`src/rtl/mem_stage_lsu.sv`:
```
// Memory-stage load/store unit with dmem request/ready handshake and MEM/WB pipeline register.
// Stalls upstream while a data-memory access is outstanding.
module mem_stage_lsu (
  input  logic        clk,
  input  logic        rst,
  input  logic        MemRead_mem,
  input  logic        MemWrite_mem,
  input  logic        MemtoReg_mem,
  input  logic        RegWrite_mem,
  input  logic [2:0]  funct3_mem,
  input  logic [4:0]  rd_mem,
  input  logic [31:0] ALUResult_mem,
  input  logic [31:0] rs2Data_mem,
  input  logic        flush_mem,
  output logic        dmem_req,
  output logic        dmem_we,
  output logic [31:0] dmem_addr,
  output logic [31:0] dmem_wdata,
  output logic [3:0]  dmem_wstrb,
  input  logic        dmem_ready,
  input  logic [31:0] dmem_rdata,
  output logic        stall_mem,
  output logic        MemtoReg_wb,
  output logic        RegWrite_wb,
  output logic [4:0]  rd_wb,
  output logic [31:0] ALUResult_wb,
  output logic [31:0] memDout_wb,
  output logic        err_wb
);

  typedef enum logic [0:0] {StIdle, StWait} state_e;

  state_e      state_q, state_d;
  logic [31:0] addr_q, addr_d, wdata_q, wdata_d;
  logic [3:0]  wstrb_q, wstrb_d;
  logic        we_q, we_d;
  logic [2:0]  funct3_q, funct3_d;
  logic [1:0]  lane_q, lane_d;

  logic        memtoreg_wb_q, memtoreg_wb_d, regwrite_wb_q, regwrite_wb_d, err_wb_q, err_wb_d;
  logic [4:0]  rd_wb_q, rd_wb_d;
  logic [31:0] alu_wb_q, alu_wb_d, dout_wb_q, dout_wb_d;

  logic        in_wait, any_mem, mem_op, legal, aligned, issue, acc_err, is_load_cur;
  logic [1:0]  lane_in, ld_lane;
  logic [2:0]  ld_f3;
  logic [31:0] fmt_wdata, shifted, ld_data;
  logic [3:0]  fmt_wstrb;

  always_comb begin
    in_wait = (state_q == StWait);
    lane_in = ALUResult_mem[1:0];
    any_mem = MemRead_mem | MemWrite_mem;
    mem_op  = any_mem & ~flush_mem;
    legal   = MemRead_mem ? (funct3_mem inside {3'b000, 3'b001, 3'b010, 3'b100, 3'b101})
                          : (funct3_mem inside {3'b000, 3'b001, 3'b010});
    case (funct3_mem[1:0])
      2'b01:   aligned = ~lane_in[0];
      2'b10:   aligned = (lane_in == 2'b00);
      default: aligned = 1'b1;
    endcase
    issue   = ~in_wait & mem_op & legal & aligned;
    acc_err = ~in_wait & any_mem & ~(legal & aligned);

    // Lane replication lets the memory pick bytes purely by strobe.
    case (funct3_mem[1:0])
      2'b00: begin
        fmt_wdata = {4{rs2Data_mem[7:0]}};
        fmt_wstrb = 4'b0001 << lane_in;
      end
      2'b01: begin
        fmt_wdata = {2{rs2Data_mem[15:0]}};
        fmt_wstrb = 4'b0011 << lane_in;
      end
      default: begin
        fmt_wdata = rs2Data_mem;
        fmt_wstrb = 4'b1111;
      end
    endcase
    if (MemRead_mem) begin
      fmt_wdata = '0;
      fmt_wstrb = '0;
    end

    dmem_req   = in_wait | issue;
    dmem_we    = in_wait ? we_q    : ~MemRead_mem;
    dmem_addr  = in_wait ? addr_q  : {ALUResult_mem[31:2], 2'b00};
    dmem_wdata = in_wait ? wdata_q : fmt_wdata;
    dmem_wstrb = in_wait ? wstrb_q : fmt_wstrb;
    stall_mem  = dmem_req & ~dmem_ready;

    ld_f3       = in_wait ? funct3_q : funct3_mem;
    ld_lane     = in_wait ? lane_q   : lane_in;
    is_load_cur = in_wait ? ~we_q    : MemRead_mem;
    shifted     = dmem_rdata >> {ld_lane, 3'b000};
    case (ld_f3)
      3'b000:  ld_data = {{24{shifted[7]}}, shifted[7:0]};
      3'b001:  ld_data = {{16{shifted[15]}}, shifted[15:0]};
      3'b100:  ld_data = {24'd0, shifted[7:0]};
      3'b101:  ld_data = {16'd0, shifted[15:0]};
      default: ld_data = shifted;
    endcase
  end

  always_comb begin
    state_d  = state_q;
    addr_d   = addr_q;
    wdata_d  = wdata_q;
    wstrb_d  = wstrb_q;
    we_d     = we_q;
    funct3_d = funct3_q;
    lane_d   = lane_q;
    unique case (state_q)
      StIdle: begin
        if (issue) begin
          addr_d   = dmem_addr;
          wdata_d  = fmt_wdata;
          wstrb_d  = fmt_wstrb;
          we_d     = ~MemRead_mem;
          funct3_d = funct3_mem;
          lane_d   = lane_in;
          if (!dmem_ready) state_d = StWait;
        end
      end
      StWait: if (dmem_ready) state_d = StIdle;
      default: state_d = StIdle;
    endcase
  end

  always_comb begin
    memtoreg_wb_d = memtoreg_wb_q;
    regwrite_wb_d = regwrite_wb_q;
    err_wb_d      = err_wb_q;
    rd_wb_d       = rd_wb_q;
    alu_wb_d      = alu_wb_q;
    dout_wb_d     = dout_wb_q;
    if (stall_mem || (!in_wait && flush_mem)) begin
      memtoreg_wb_d = 1'b0;
      regwrite_wb_d = 1'b0;
      err_wb_d      = 1'b0;
    end else begin
      memtoreg_wb_d = MemtoReg_mem;
      regwrite_wb_d = RegWrite_mem & ~acc_err;
      err_wb_d      = acc_err;
      rd_wb_d       = rd_mem;
      alu_wb_d      = ALUResult_mem;
      dout_wb_d     = (is_load_cur && !acc_err) ? ld_data : 32'd0;
    end
  end

  always_ff @(posedge clk) begin
    if (rst) begin
      state_q       <= StIdle;
      addr_q        <= '0;
      wdata_q       <= '0;
      wstrb_q       <= '0;
      we_q          <= 1'b0;
      funct3_q      <= '0;
      lane_q        <= '0;
      memtoreg_wb_q <= 1'b0;
      regwrite_wb_q <= 1'b0;
      err_wb_q      <= 1'b0;
      rd_wb_q       <= '0;
      alu_wb_q      <= '0;
      dout_wb_q     <= '0;
    end else begin
      state_q       <= state_d;
      addr_q        <= addr_d;
      wdata_q       <= wdata_d;
      wstrb_q       <= wstrb_d;
      we_q          <= we_d;
      funct3_q      <= funct3_d;
      lane_q        <= lane_d;
      memtoreg_wb_q <= memtoreg_wb_d;
      regwrite_wb_q <= regwrite_wb_d;
      err_wb_q      <= err_wb_d;
      rd_wb_q       <= rd_wb_d;
      alu_wb_q      <= alu_wb_d;
      dout_wb_q     <= dout_wb_d;
    end
  end

  assign MemtoReg_wb  = memtoreg_wb_q;
  assign RegWrite_wb  = regwrite_wb_q;
  assign err_wb       = err_wb_q;
  assign rd_wb        = rd_wb_q;
  assign ALUResult_wb = alu_wb_q;
  assign memDout_wb   = dout_wb_q;

endmodule

```
`config.mk`:
```
export PLATFORM = asap7
export DESIGN_NAME = mem_stage_lsu
export DESIGN_NICKNAME = d
export VERILOG_FILES = /design/src/rtl/mem_stage_lsu.sv
export SDC_FILE = /design/constraint.sdc
export NUM_CORES = 1
export LEC_CHECK = 0
export BUFFER_PORTS_ARGS = -buffer_cell BUFx2_ASAP7_75t_R
export CAP_MARGIN = 10
export CORE_MARGIN = 1
export CORE_UTILIZATION = 50
export CORNER = WC
export DETAILED_ROUTE_END_ITERATION = 8
export PLACE_DENSITY = 0.86
export SETUP_SLACK_MARGIN = 10.0
export SYNTH_ARGS = -nofsm -noshare
export SYNTH_HDL_FRONTEND = slang
export SYNTH_SLANG_ARGS = --single-unit
```
`constraint.sdc`:
```
# times in ps, capacitances in fF
create_clock -name clk -period 460 [get_ports clk]
set_input_delay 23 -clock clk [delete_from_list [all_inputs] [get_ports clk]]
set_output_delay 23 -clock clk [all_outputs]
set_load 0.5 [all_outputs]
```
== Word-level counts from Yosys, hierarchy flattened ==
Index checks and enable logic that the tools add are counted.
Cells by class
  equality and inequality tests: 9
  shifts and indexed selects: 3
  multiplexer cells: 18
  reduce and logical (&&, ||, !) cells: 13
  bitwise operators: 19
Operators with widths (count)
  2-to-1 mux 32 bit: 4
  case mux 32 bit (4 select lines): 1
  case mux 32 bit (2 select lines): 1
  >> shifter 32 x 5 -> 32 bit: 1
  equality test 3 bit (second input constant): 4
  bitwise AND 1 bit: 9
  2-to-1 mux 4 bit: 2
  inverter 1 bit: 8
  case mux 4 bit (2 select lines): 1
  equality test 3 x 1 -> 1 bit (second input constant): 2
  logical NOT 3 bit: 2
  2-to-1 mux 1 bit: 5
  nonzero test 5 bit: 1
  logical NOT 2 bit: 2
  case mux 1 bit (2 select lines): 2
  left shift 1 x 2 -> 4 bit (first input constant): 1
  left shift 2 x 2 -> 4 bit (first input constant): 1
  equality test 3 x 2 -> 1 bit (second input constant): 1
  2-to-1 mux 3 bit: 1
  nonzero test 3 bit: 1
  equality test 2 x 1 -> 1 bit (second input constant): 1
  equality test 2 bit (second input constant): 1
  logical AND 1 bit: 2
  logical NOT 1 bit: 2
  other kinds (5): 6
Word-level totals
  bits of input ports: 112
  register bits: 147

== Depth between registers and ports, before layout ==
Gate-level depths: netlist of run 1.
  depth in word-level cells: 9
  gate-level depth with buffers: 9
  mapped depth without buffers: 6

== Worst setup path after synthesis of run 1 ==
No wires, ideal clock.
  path type: register to register
  start: reg state_q, in the netlist in_wait
  end: reg dout_wb_q[10], in the netlist memDout_wb[10]
  setup slack: -6.0 ps
  period minus slack after synthesis: 466.0 ps
  cell stages (with the launch flop): 10
  path buffers: 3
  arrival time: 438.4 ps
  cells stage by stage: DFFHQNx1 BUFx12f NAND2x1 AND3x1 AO22x1 BUFx2 AND3x1 AND2x2 AO32x1 BUFx2
On the way
  longest elaborated chain between the ends: 7
RTL lines
  start, declared: RTL line 33  | state_e state_q, state_d;
  start signal, assigned: RTL line 153  | state_q <= StIdle;
  start signal, assigned: RTL line 167  | state_q <= state_d;
  parallel branches: the longest is 7 deep, another holds >> shifter 32 x 5 -> 32 bit
  end signal, assigned: RTL line 179  | dout_wb_q <= dout_wb_d;
  end, declared: RTL line 42  | logic [31:0] alu_wb_q, alu_wb_d, dout_wb_q, dout_wb_d;
Several ways; the timed one is not identified.
A chain may end at the register's enable or synchronous reset.

== Worst setup path in the final report of run 1 ==
  start: reg state_q, in the netlist in_wait
  end: reg dout_wb_q[30], in the netlist memDout_wb[30]
The elaborated chain is that of the path after synthesis.

==> results.md, run 1 <==
STA:
- The worst relative slew slack is 45.3%.
- The share of the clock period used by the worst path after layout is 104%.
- The clock tree skew after final layout is 7.50 ps.
- The worst-case setup margin in the final layout is -16.6 ps.
- The number of endpoints with negative hold slack in the final report is 0.
- The final number of max-transition violations came to 0.
- The smallest clock period supported by the final layout is computed as 477 ps.
- Setup repair after global routing could not meet its margin everywhere.
- Setup violations remaining at the end of the flow were counted as 28.
- Derived from the worst setup path, the maximum achievable clock frequency is around 2100 MHz.
- For the pin with the worst max-slew slack, the measured transition is ~180 ps.

Layout:
- With fillers left out, the area of the finished cells amounts to 163 sq um.
- The share of layout cells above drive strength 1 is 59.0%.
- The diode insertion count for antenna repair is 0.
- For this run, the post-layout net count is 1482.
- The signed area change from the synthesized netlist to the final layout is 27.2%.
- The count of cells in the finished layout, fillers not included, comes to 1498.

Route:
- After detailed routing, the number of remaining DRC violations is 0.
- Before antenna repair, the detailed router went through 4 iterations.
- The routed layout has 11011 vias.
- The wire length on M4 is 438 um.
- The M2 layer wirelength in the final routing is 1.15 mm.
- The routed design uses 1.66 mm of M3 wire.
- The average wire length per cell after detail routing is between 2 and 2.5 um.
- The routed design has 3.40 mm of wire.
- The number of nets with antenna violations after routing is 0.
- In the routed layout, each cell is associated on average with a via count of 7.35.
- The number of design-rule violations left by the first detailed-router iteration is 214.

Outcome:
- The run finished, with violations left.
- The final reports fail on negative setup slack.

Hold path:
- The number of cells traversed by the worst hold path is 4.
- The worst hold path endpoint is ALUResult_wb[10].
- The type of the worst min-delay path is in -> reg.
- The hold path startpoint is ALUResult_mem[10].

Critical path:
- The required arrival time at the worst endpoint is 574 ps.
- The worst setup path is captured at a flop.
- The flop-to-flop setup slack is -17 ps.
- The peak fanout along the critical path is 6.
- The capturing point of the worst reg2reg path is memDout_wb[30].
- The worst setup path is of the reg -> reg kind.
- The worst setup path is launched from a flop.
- The arrival time at the worst endpoint is 590 ps.
- The startpoint identified for the worst register-to-register timing path is in_wait.
- The worst register-to-register path has a depth of 7.

Floorplan:
- For this configuration, the core starts out at a cell density of between 50% and 60%.
- The vertical extent of the die is between 15 and 20 um.
- The number of placement rows is between 50 and 60.
- The overall die area is 324 sq um.
- The total area inside the core boundary comes to 249 sq um.
- The number of top-level pins is 255.
- The die span in x is between 15 and 20 um.

Global route:
- Global routing used 11.6% of the available tracks across all layers.
- The via count of the first global-routing pass came to 9872.
- The wire length of the first global-routing pass is between 4 and 5 mm.
- The total congestion overflow is 0.
- The largest net degree at the start of global routing is 58.

Clock network:
- Clock latency on the worst-skew pair, taken at its later pin, is 124 ps.
- The number of levels in the clock H-tree is 4.
- Clock tree synthesis selected as its root buffer the cell BUFx4.
- Clock-pin slew was measured on the worst setup and hold paths at 24 ps.
- The clock net in this run drives a total of 147 sinks.
- The TritonCTS buffer count is 17.
- The TritonCTS clock tree is done.
- The clock passes through at most 2 buffers.

Placement:
- The HPWL reported at the end of detailed placement is 2.17 mm.
- The count of buffers from port buffering is ~250.
- After detailed placement, the total cell area comes to 139 sq um.
- The congestion estimate from routability-driven global placement came to 0.562.
- Including well taps, the total number of placed cells is 1294.

Logic synthesis:
- The number of warnings issued by yosys is 1.
- By area the synthesized netlist is led by DFFHQNx1 33%, OA211x2 12%, BUFx2 9.1%, AO21x1 7.0%, NAND2x1 6.2%.
- The largest total area in the synthesized netlist belongs to DFFHQNx1.
- The most used flip-flop cell after synthesis is DFFHQNx1.
- A synthesized cell averages 0.119 sq um.
- After synthesis the cells add up to 128 sq um.
- Synthesis instantiated 33 different standard cells from the library.
- The most common cell in the synthesized netlist is BUFx2.
- The commonest cells after synthesis are 160 x BUFx2, 147 x DFFHQNx1, 127 x OA211x2.
- Of all flip-flops after synthesis, the portion carrying an async set or reset was 0%.
- The post-synthesis sequential area ratio is between 30% and 40%.
- The synthesized instance count is ~1100.
- The total nets after synthesis is 1187.
- The flip-flop and latch count after synthesis is 147.
- The area fraction of the dominant cell type after synthesis is 33.5%.

Power and ir drop:
- The worst vdd rail ir drop is about 2.7 mV.
- The analysis attributes to cell leakage a power of 2140 nW.
- The total power per unit cell area is roughly 5400 nW/um^2.

Flow run:
- Max-cap violations in this run came to 0.
metal layers:
metal	global-route usage [%]	vias to the layer above	share of wire [%]
M1	-	4150	-
M2	26.4	5763	34
M3	22.8	925	49
M4	3.72	173	13
M5	3.96	0	4.5
M6	0	0	0
M7	0	-	0
area by class of cell:
cell class / instances / area [sq um]
Clock buffer: 25 / 5.39
Timing Repair Buffer: 475 / 39.7
Clock inverter: 6 / 0.787
Fill cell: 1076 / 86.6
Tap cell: 116 / 3.38
Sequential cell: 147 / 42.9
Inverter: 86 / 3.86
Multi-Input combinational cell: 643 / 66.9
worst max path at each step:
stage | startpoint | endpoint | slack (ps) | cells past startpoint
finish | in_wait | memDout_wb[30] | -17 | 7
global route | in_wait | memDout_wb[28] | -29 | 7
CTS | in_wait | memDout_wb[15] | -17 | 8
detailed placement | in_wait | memDout_wb[14] | -6 | 6
global placement | in_wait | memDout_wb[14] | -0.1 | 6
floorplan | in_wait | memDout_wb[11] | 13 | 9
report_power, final:
group          total, mW  internal (mW)  switching [mW]
logic              0.214          0.120          0.0928
clock network      0.323          0.199           0.124
registers          0.338          0.326          0.0114
total              0.875          0.645           0.229
state kept, by name (all words and copies together) (netlist names):
name / count
err_wb: 1
in_wait: 1
lane_q: 2
RegWrite_wb: 1
MemtoReg_wb: 1
wstrb_q: 4
rd_wb: 5
wdata_q: 32
funct3_q: 3
ALUResult_wb: 32
we_q: 1
memDout_wb: 32
addr_q: 32
kinds of logic after synthesis:
| group | synth area share [%] |
|---|---|
| AOI/OAI and AO/OA | 30.2 |
| buffers and inverters | 15.6 |
| DFF | 33.5 |
| and+or+nand+nor | 20.8 |
metrics by stage:
step	hold slack [ps]	setup WS [ps]	utilization (%)	total power [mW]	setup TNS (ps)
2_1_floorplan	26.3	13.0	-	0.489	0
3_3_place_gp	52.7	-0.137	55.7	0.522	-0.137
3_5_place_dp	53.4	-6.16	55.7	0.524	-38.8
4_1_cts	0.0491	-16.8	62.3	0.856	-608
5_1_grt	1.14	-29.3	65.3	0.896	-1015
6_report	4.19	-16.6	65.3	0.875	-214
critical path: stages (launching register included):
cell	delay [ps]
DFFHQNx3	134
BUFx6f	48
OR3x1	44
AO32x1	52
OA31x2	60
AOI22x1	49
BUFx3	50
AOI211x1	27
what timing repair did:
| action | 4_1_cts | 5_1_grt |
|---|---|---|
| setup buffers | 7 | 16 |
| pin swaps | 2 | 22 |
| hold buffers | 119 | 21 |
| resized for setup | 26 | 89 |
| endpoints found under the setup margin | 100 | 173 |
| cloned | 3 | 10 |
| endpoints found under the hold margin | 119 | 22 |
cell usage in the layout (no fill, tap or decap), types with 2 or more instances in the layout:
cell,n
AO221x1,9
BUFx4f,4
AO22x1,2
AND3x1,26
OA211x2,127
AOI211x1,9
OR4x1,2
NAND2x2,14
BUFx6f,14
BUFx4,2
AO21x1,102
BUFx10,23
AOI21x1,11
NAND2x1,78
BUFx16f,3
AOI22x1,12
INVx3,3
AND3x4,2
BUFx24,3
OR2x2,43
INVx5,3
OA31x2,2
BUFx12f,10
AO222x2,7
INVx1,83
AND2x2,59
BUFx2,402
AO22x2,2
NOR2x1,66
NOR2x2,6
AOI221x1,8
DFFHQNx1,146
BUFx3,38
OA21x2,39
AO32x1,10
No activity file was read; power rests on OpenSTA's default activity.
==> inputs of run 2 (changes only) <==
--- a/config.mk
+++ b/config.mk
@@ -11,7 +11,7 @@
 export CORE_UTILIZATION = 50
 export CORNER = WC
 export DETAILED_ROUTE_END_ITERATION = 8
-export PLACE_DENSITY = 0.86
+export PLACE_DENSITY = 0.84
 export SETUP_SLACK_MARGIN = 10.0
 export SYNTH_ARGS = -nofsm -noshare
 export SYNTH_HDL_FRONTEND = slang
==> constraint.sdc (replaced) <==
# times in ps, capacitances in fF
create_clock -name clk -period 535 [get_ports clk]
set_input_delay 26.75 -clock clk [delete_from_list [all_inputs] [get_ports clk]]
set_output_delay 26.75 -clock clk [all_outputs]
set_load 0.5 [all_outputs]
==> run 2 against run 1 <==
  * The run now ends clean
  * Worst setup slack improved by 41 ps
  * Non-clock buffer count decreased by 82
  * Via count decreased by 6.6%
  * Register-to-register slack improved by 48 ps
  * Core utilization decreased by 4.3 points
  * Sequential power decreased by 14%
  * Clock power about the same
  * Combinational power decreased by 26%
  * Cell area decreased by 6.5%
  * Die area unchanged
==> results.md, run 2 (synthesized netlist as in run 1, its figures left out) <==
Power and ir drop:
- Internal power comes to ~580 uW.
- The share of total power dissipated in combinational logic is 20.6%.
- Dividing total power by cell area gives a power density of 5080 nW/um^2.
- The relative contribution of sequential cells to total power is roughly 38%.
- Summed over all cells, the static leakage comes to 1920 nW.
- The fraction of power spent switching nets is 24.2%.
- The net load switching power is 187 uW.
- Of the total power, the clock network draws 41.8%.
- Across the VDD grid, the largest voltage drop is ~2.8 mV.

STA:
- The worst relative slew slack is 42.2%.
- The final number of max-transition violations is 0.
- The worst-case setup margin in the final layout is 24.2 ps.
- The number of endpoints with negative hold slack in the final report is 0.
- The top achievable clock speed is 1960 MHz.
- The transition at the pin with the smallest max-transition slack is 185 ps.
- The clock period could shrink to roughly 510 ps.
- Of the available clock period, the critical path in the final layout requires a little over nine tenths.
- The clock tree skew after final layout is about 9 ps.
- Setup violations remaining at the end of the flow were counted as 0.
- Setup repair after global routing left no endpoint under its margin.
- The total negative slack is 0 ps.

Critical path:
- At the worst endpoint, the required time is 508 ps.
- The worst setup path is captured at an output pin.
- The peak fanout along the critical path is 100.
- The sort of element at the start of the critical path is a flop.
- The category of the critical setup timing path is reg -> out.
- At the worst endpoint, the arrival time is 484 ps.

Clock network:
- The clock insertion delay at the later pin of the skew report is 126 ps.
- The TritonCTS buffer count is 17.
- The clock transition at the register clock pins on the worst setup and hold paths after CTS is between 20 and 25 ps.
- The tree is rooted in a BUFx4.
- TritonCTS built the clock tree.
- The TritonCTS sink count is 147.
- The longest clock path from root to sink contains 2 buffers.
- The clock tree synthesis step divided the H-tree into 4 levels.

Layout:
- The total of fill cells in the finished design is 1202.
- In the final layout, the share of cells above drive strength 1 is 54.6%.
- In the layout the commonest cells are 382 x BUFx2, 146 x DFFHQNx1, 127 x OA211x2.
- The area taken by multi-input logic gates is approximately 65 sq um.
- The repair_antennas step left the layout with diodes totalling 0.
- Summing all flip-flop and latch instances after layout gives 42.9 sq um.
- Leaving out fill and tap cells, the most frequent cell in the layout is BUFx2.
- From synthesis to final layout, the design area changed by 18.8%.
- The net count of the finished layout is 1399.

Global route:
- The via count of the first global-routing pass is 9327.
- The first global-routing pass estimated 4.65 mm of wire.
- Global routing used 10.9% of the available tracks across all layers.
- The total overflow left after global routing is 0.
- Entering global routing, the biggest net connects 101 pins.

Flow run:
- Across the run, the number of max-cap violations was 0.

Floorplan:
- The die covers between 300 and 400 sq um.
- The core region is 249 sq um.
- The number of top-level pins is about 260.
- The floorplan step set the die height to 18.0 um.
- The die span in x is roughly 18 um.
- Once the floorplan was initialized, standard cells occupied 51.3% of the core.
- The number of placement rows is 58.

Route:
- In this run the remaining antenna-violating nets after routing total 0.
- Wires add up to roughly 3.0 mm.
- Dividing the detail-routed wire length by the instance count gives 2.13 um.
- The pre-antenna-repair detailed-routing pass consisted of 5 iterations.
- The first routing iteration left 244 violations.
- The average via count per standard cell is 7.26.
- The total M3 wirelength after detailed routing is 1.41 mm.
- The overall via count from detail_route is 10282.
- In the final routing, the length of wire on M2 measures 1.06 mm.
- The wire length on M4 is just over 400 um.
- The residual DRC count is 0.

Hold path:
- The type of the worst min-delay path is in -> reg.

Placement:
- The HPWL after detailed placement is 2.12 mm.
- Prior to clock tree synthesis, the placed netlist has a worst setup slack of -14.4 ps.
- At the end of routability-driven placement, the weighted congestion stood at slightly below 0.6.
- Input and output buffers added on the ports amount to 254.

Outcome:
- The flow ran to the end, and the final reports show no timing, DRC or antenna violations.
[run 2: cell count changes in the layout (fill, tap and decap cells not counted), moves of 7 or more]
cell     previous run  this run
BUFx3              38         3
NAND2x2            14         1
BUFx6f             14         7
NAND2x1            78        91
BUFx12f            10         0
BUFx2             402       382
[run 2: per-layer routing]
layer	GRT usage, %	vias up	part of all wire [%]
M7	0	-	0
M6	0	0	0
M5	3.51	0	4.8
M4	4.58	157	13
M3	21.2	793	47
M2	24.3	5350	35
M1	-	3982	-
[run 2: worst paths after layout]
check | start | endpoint | slack [ps] | cells past startpoint
worst max-delay path | in_wait | dmem_addr[12] | 24 | 4
worst min-delay path | dmem_rdata[24] | memDout_wb[24] | 2 | 5
worst max register to register | in_wait | memDout_wb[18] | 31 | 8
worst min register to register | addr_q[0] | addr_q[0] | 95 | 2
[run 2: final cells by class]
class                           count  share of cell area (%)
Clock inverter                      3                   0.326
Clock buffer                       29                    4.51
Tap cell                          116                    2.22
Multi-Input combinational cell    642                    42.9
Timing Repair Buffer              393                    19.3
Inverter                           86                    2.54
Sequential cell                   147                    28.2
[run 2: power groups by stage]
stage / registers [mW] / logic (mW) / clock network [mW]
after floorplan: 0.298 / 0.123 / 0
after global placement: 0.298 / 0.146 / 0
after detailed placement: 0.299 / 0.148 / 0
after CTS: 0.290 / 0.158 / 0.324
after global routing: 0.291 / 0.168 / 0.333
final: 0.290 / 0.159 / 0.323
[run 2: what timing repair did]
| item | 4_1_cts | 5_1_grt |
|---|---|---|
| setup endpoints to repair | 83 | 65 |
| hold buffers | 91 | 17 |
| pin swaps | 1 | 0 |
| resized for setup | 4 | 4 |
| hold endpoints to repair | 110 | 20 |
| setup buffers | 4 | 0 |
[run 2: critical path, cell delays in order, from the launching register on]
cell	delay, ps
DFFHQNx3	115
BUFx10	88
NOR2x1	46
AO21x1	46
BUFx2	33
[run 2: stage by stage]
step | cells | utilization, % | cell area, sq um | hold slack (ps) | total power, mW
after detailed placement | 1273 | 54.7 | 137 | 57.2 | 0.446
after global placement | 1273 | 54.7 | 137 | 56.8 | 0.445
after CTS | 1399 | 60.5 | 151 | 0.0544 | 0.772
after floorplan | 1075 | - | 128 | 30.0 | 0.420
after global routing | 1416 | 61.0 | 152 | 0.00959 | 0.791
final | 1416 | 61.0 | 152 | 2.32 | 0.773
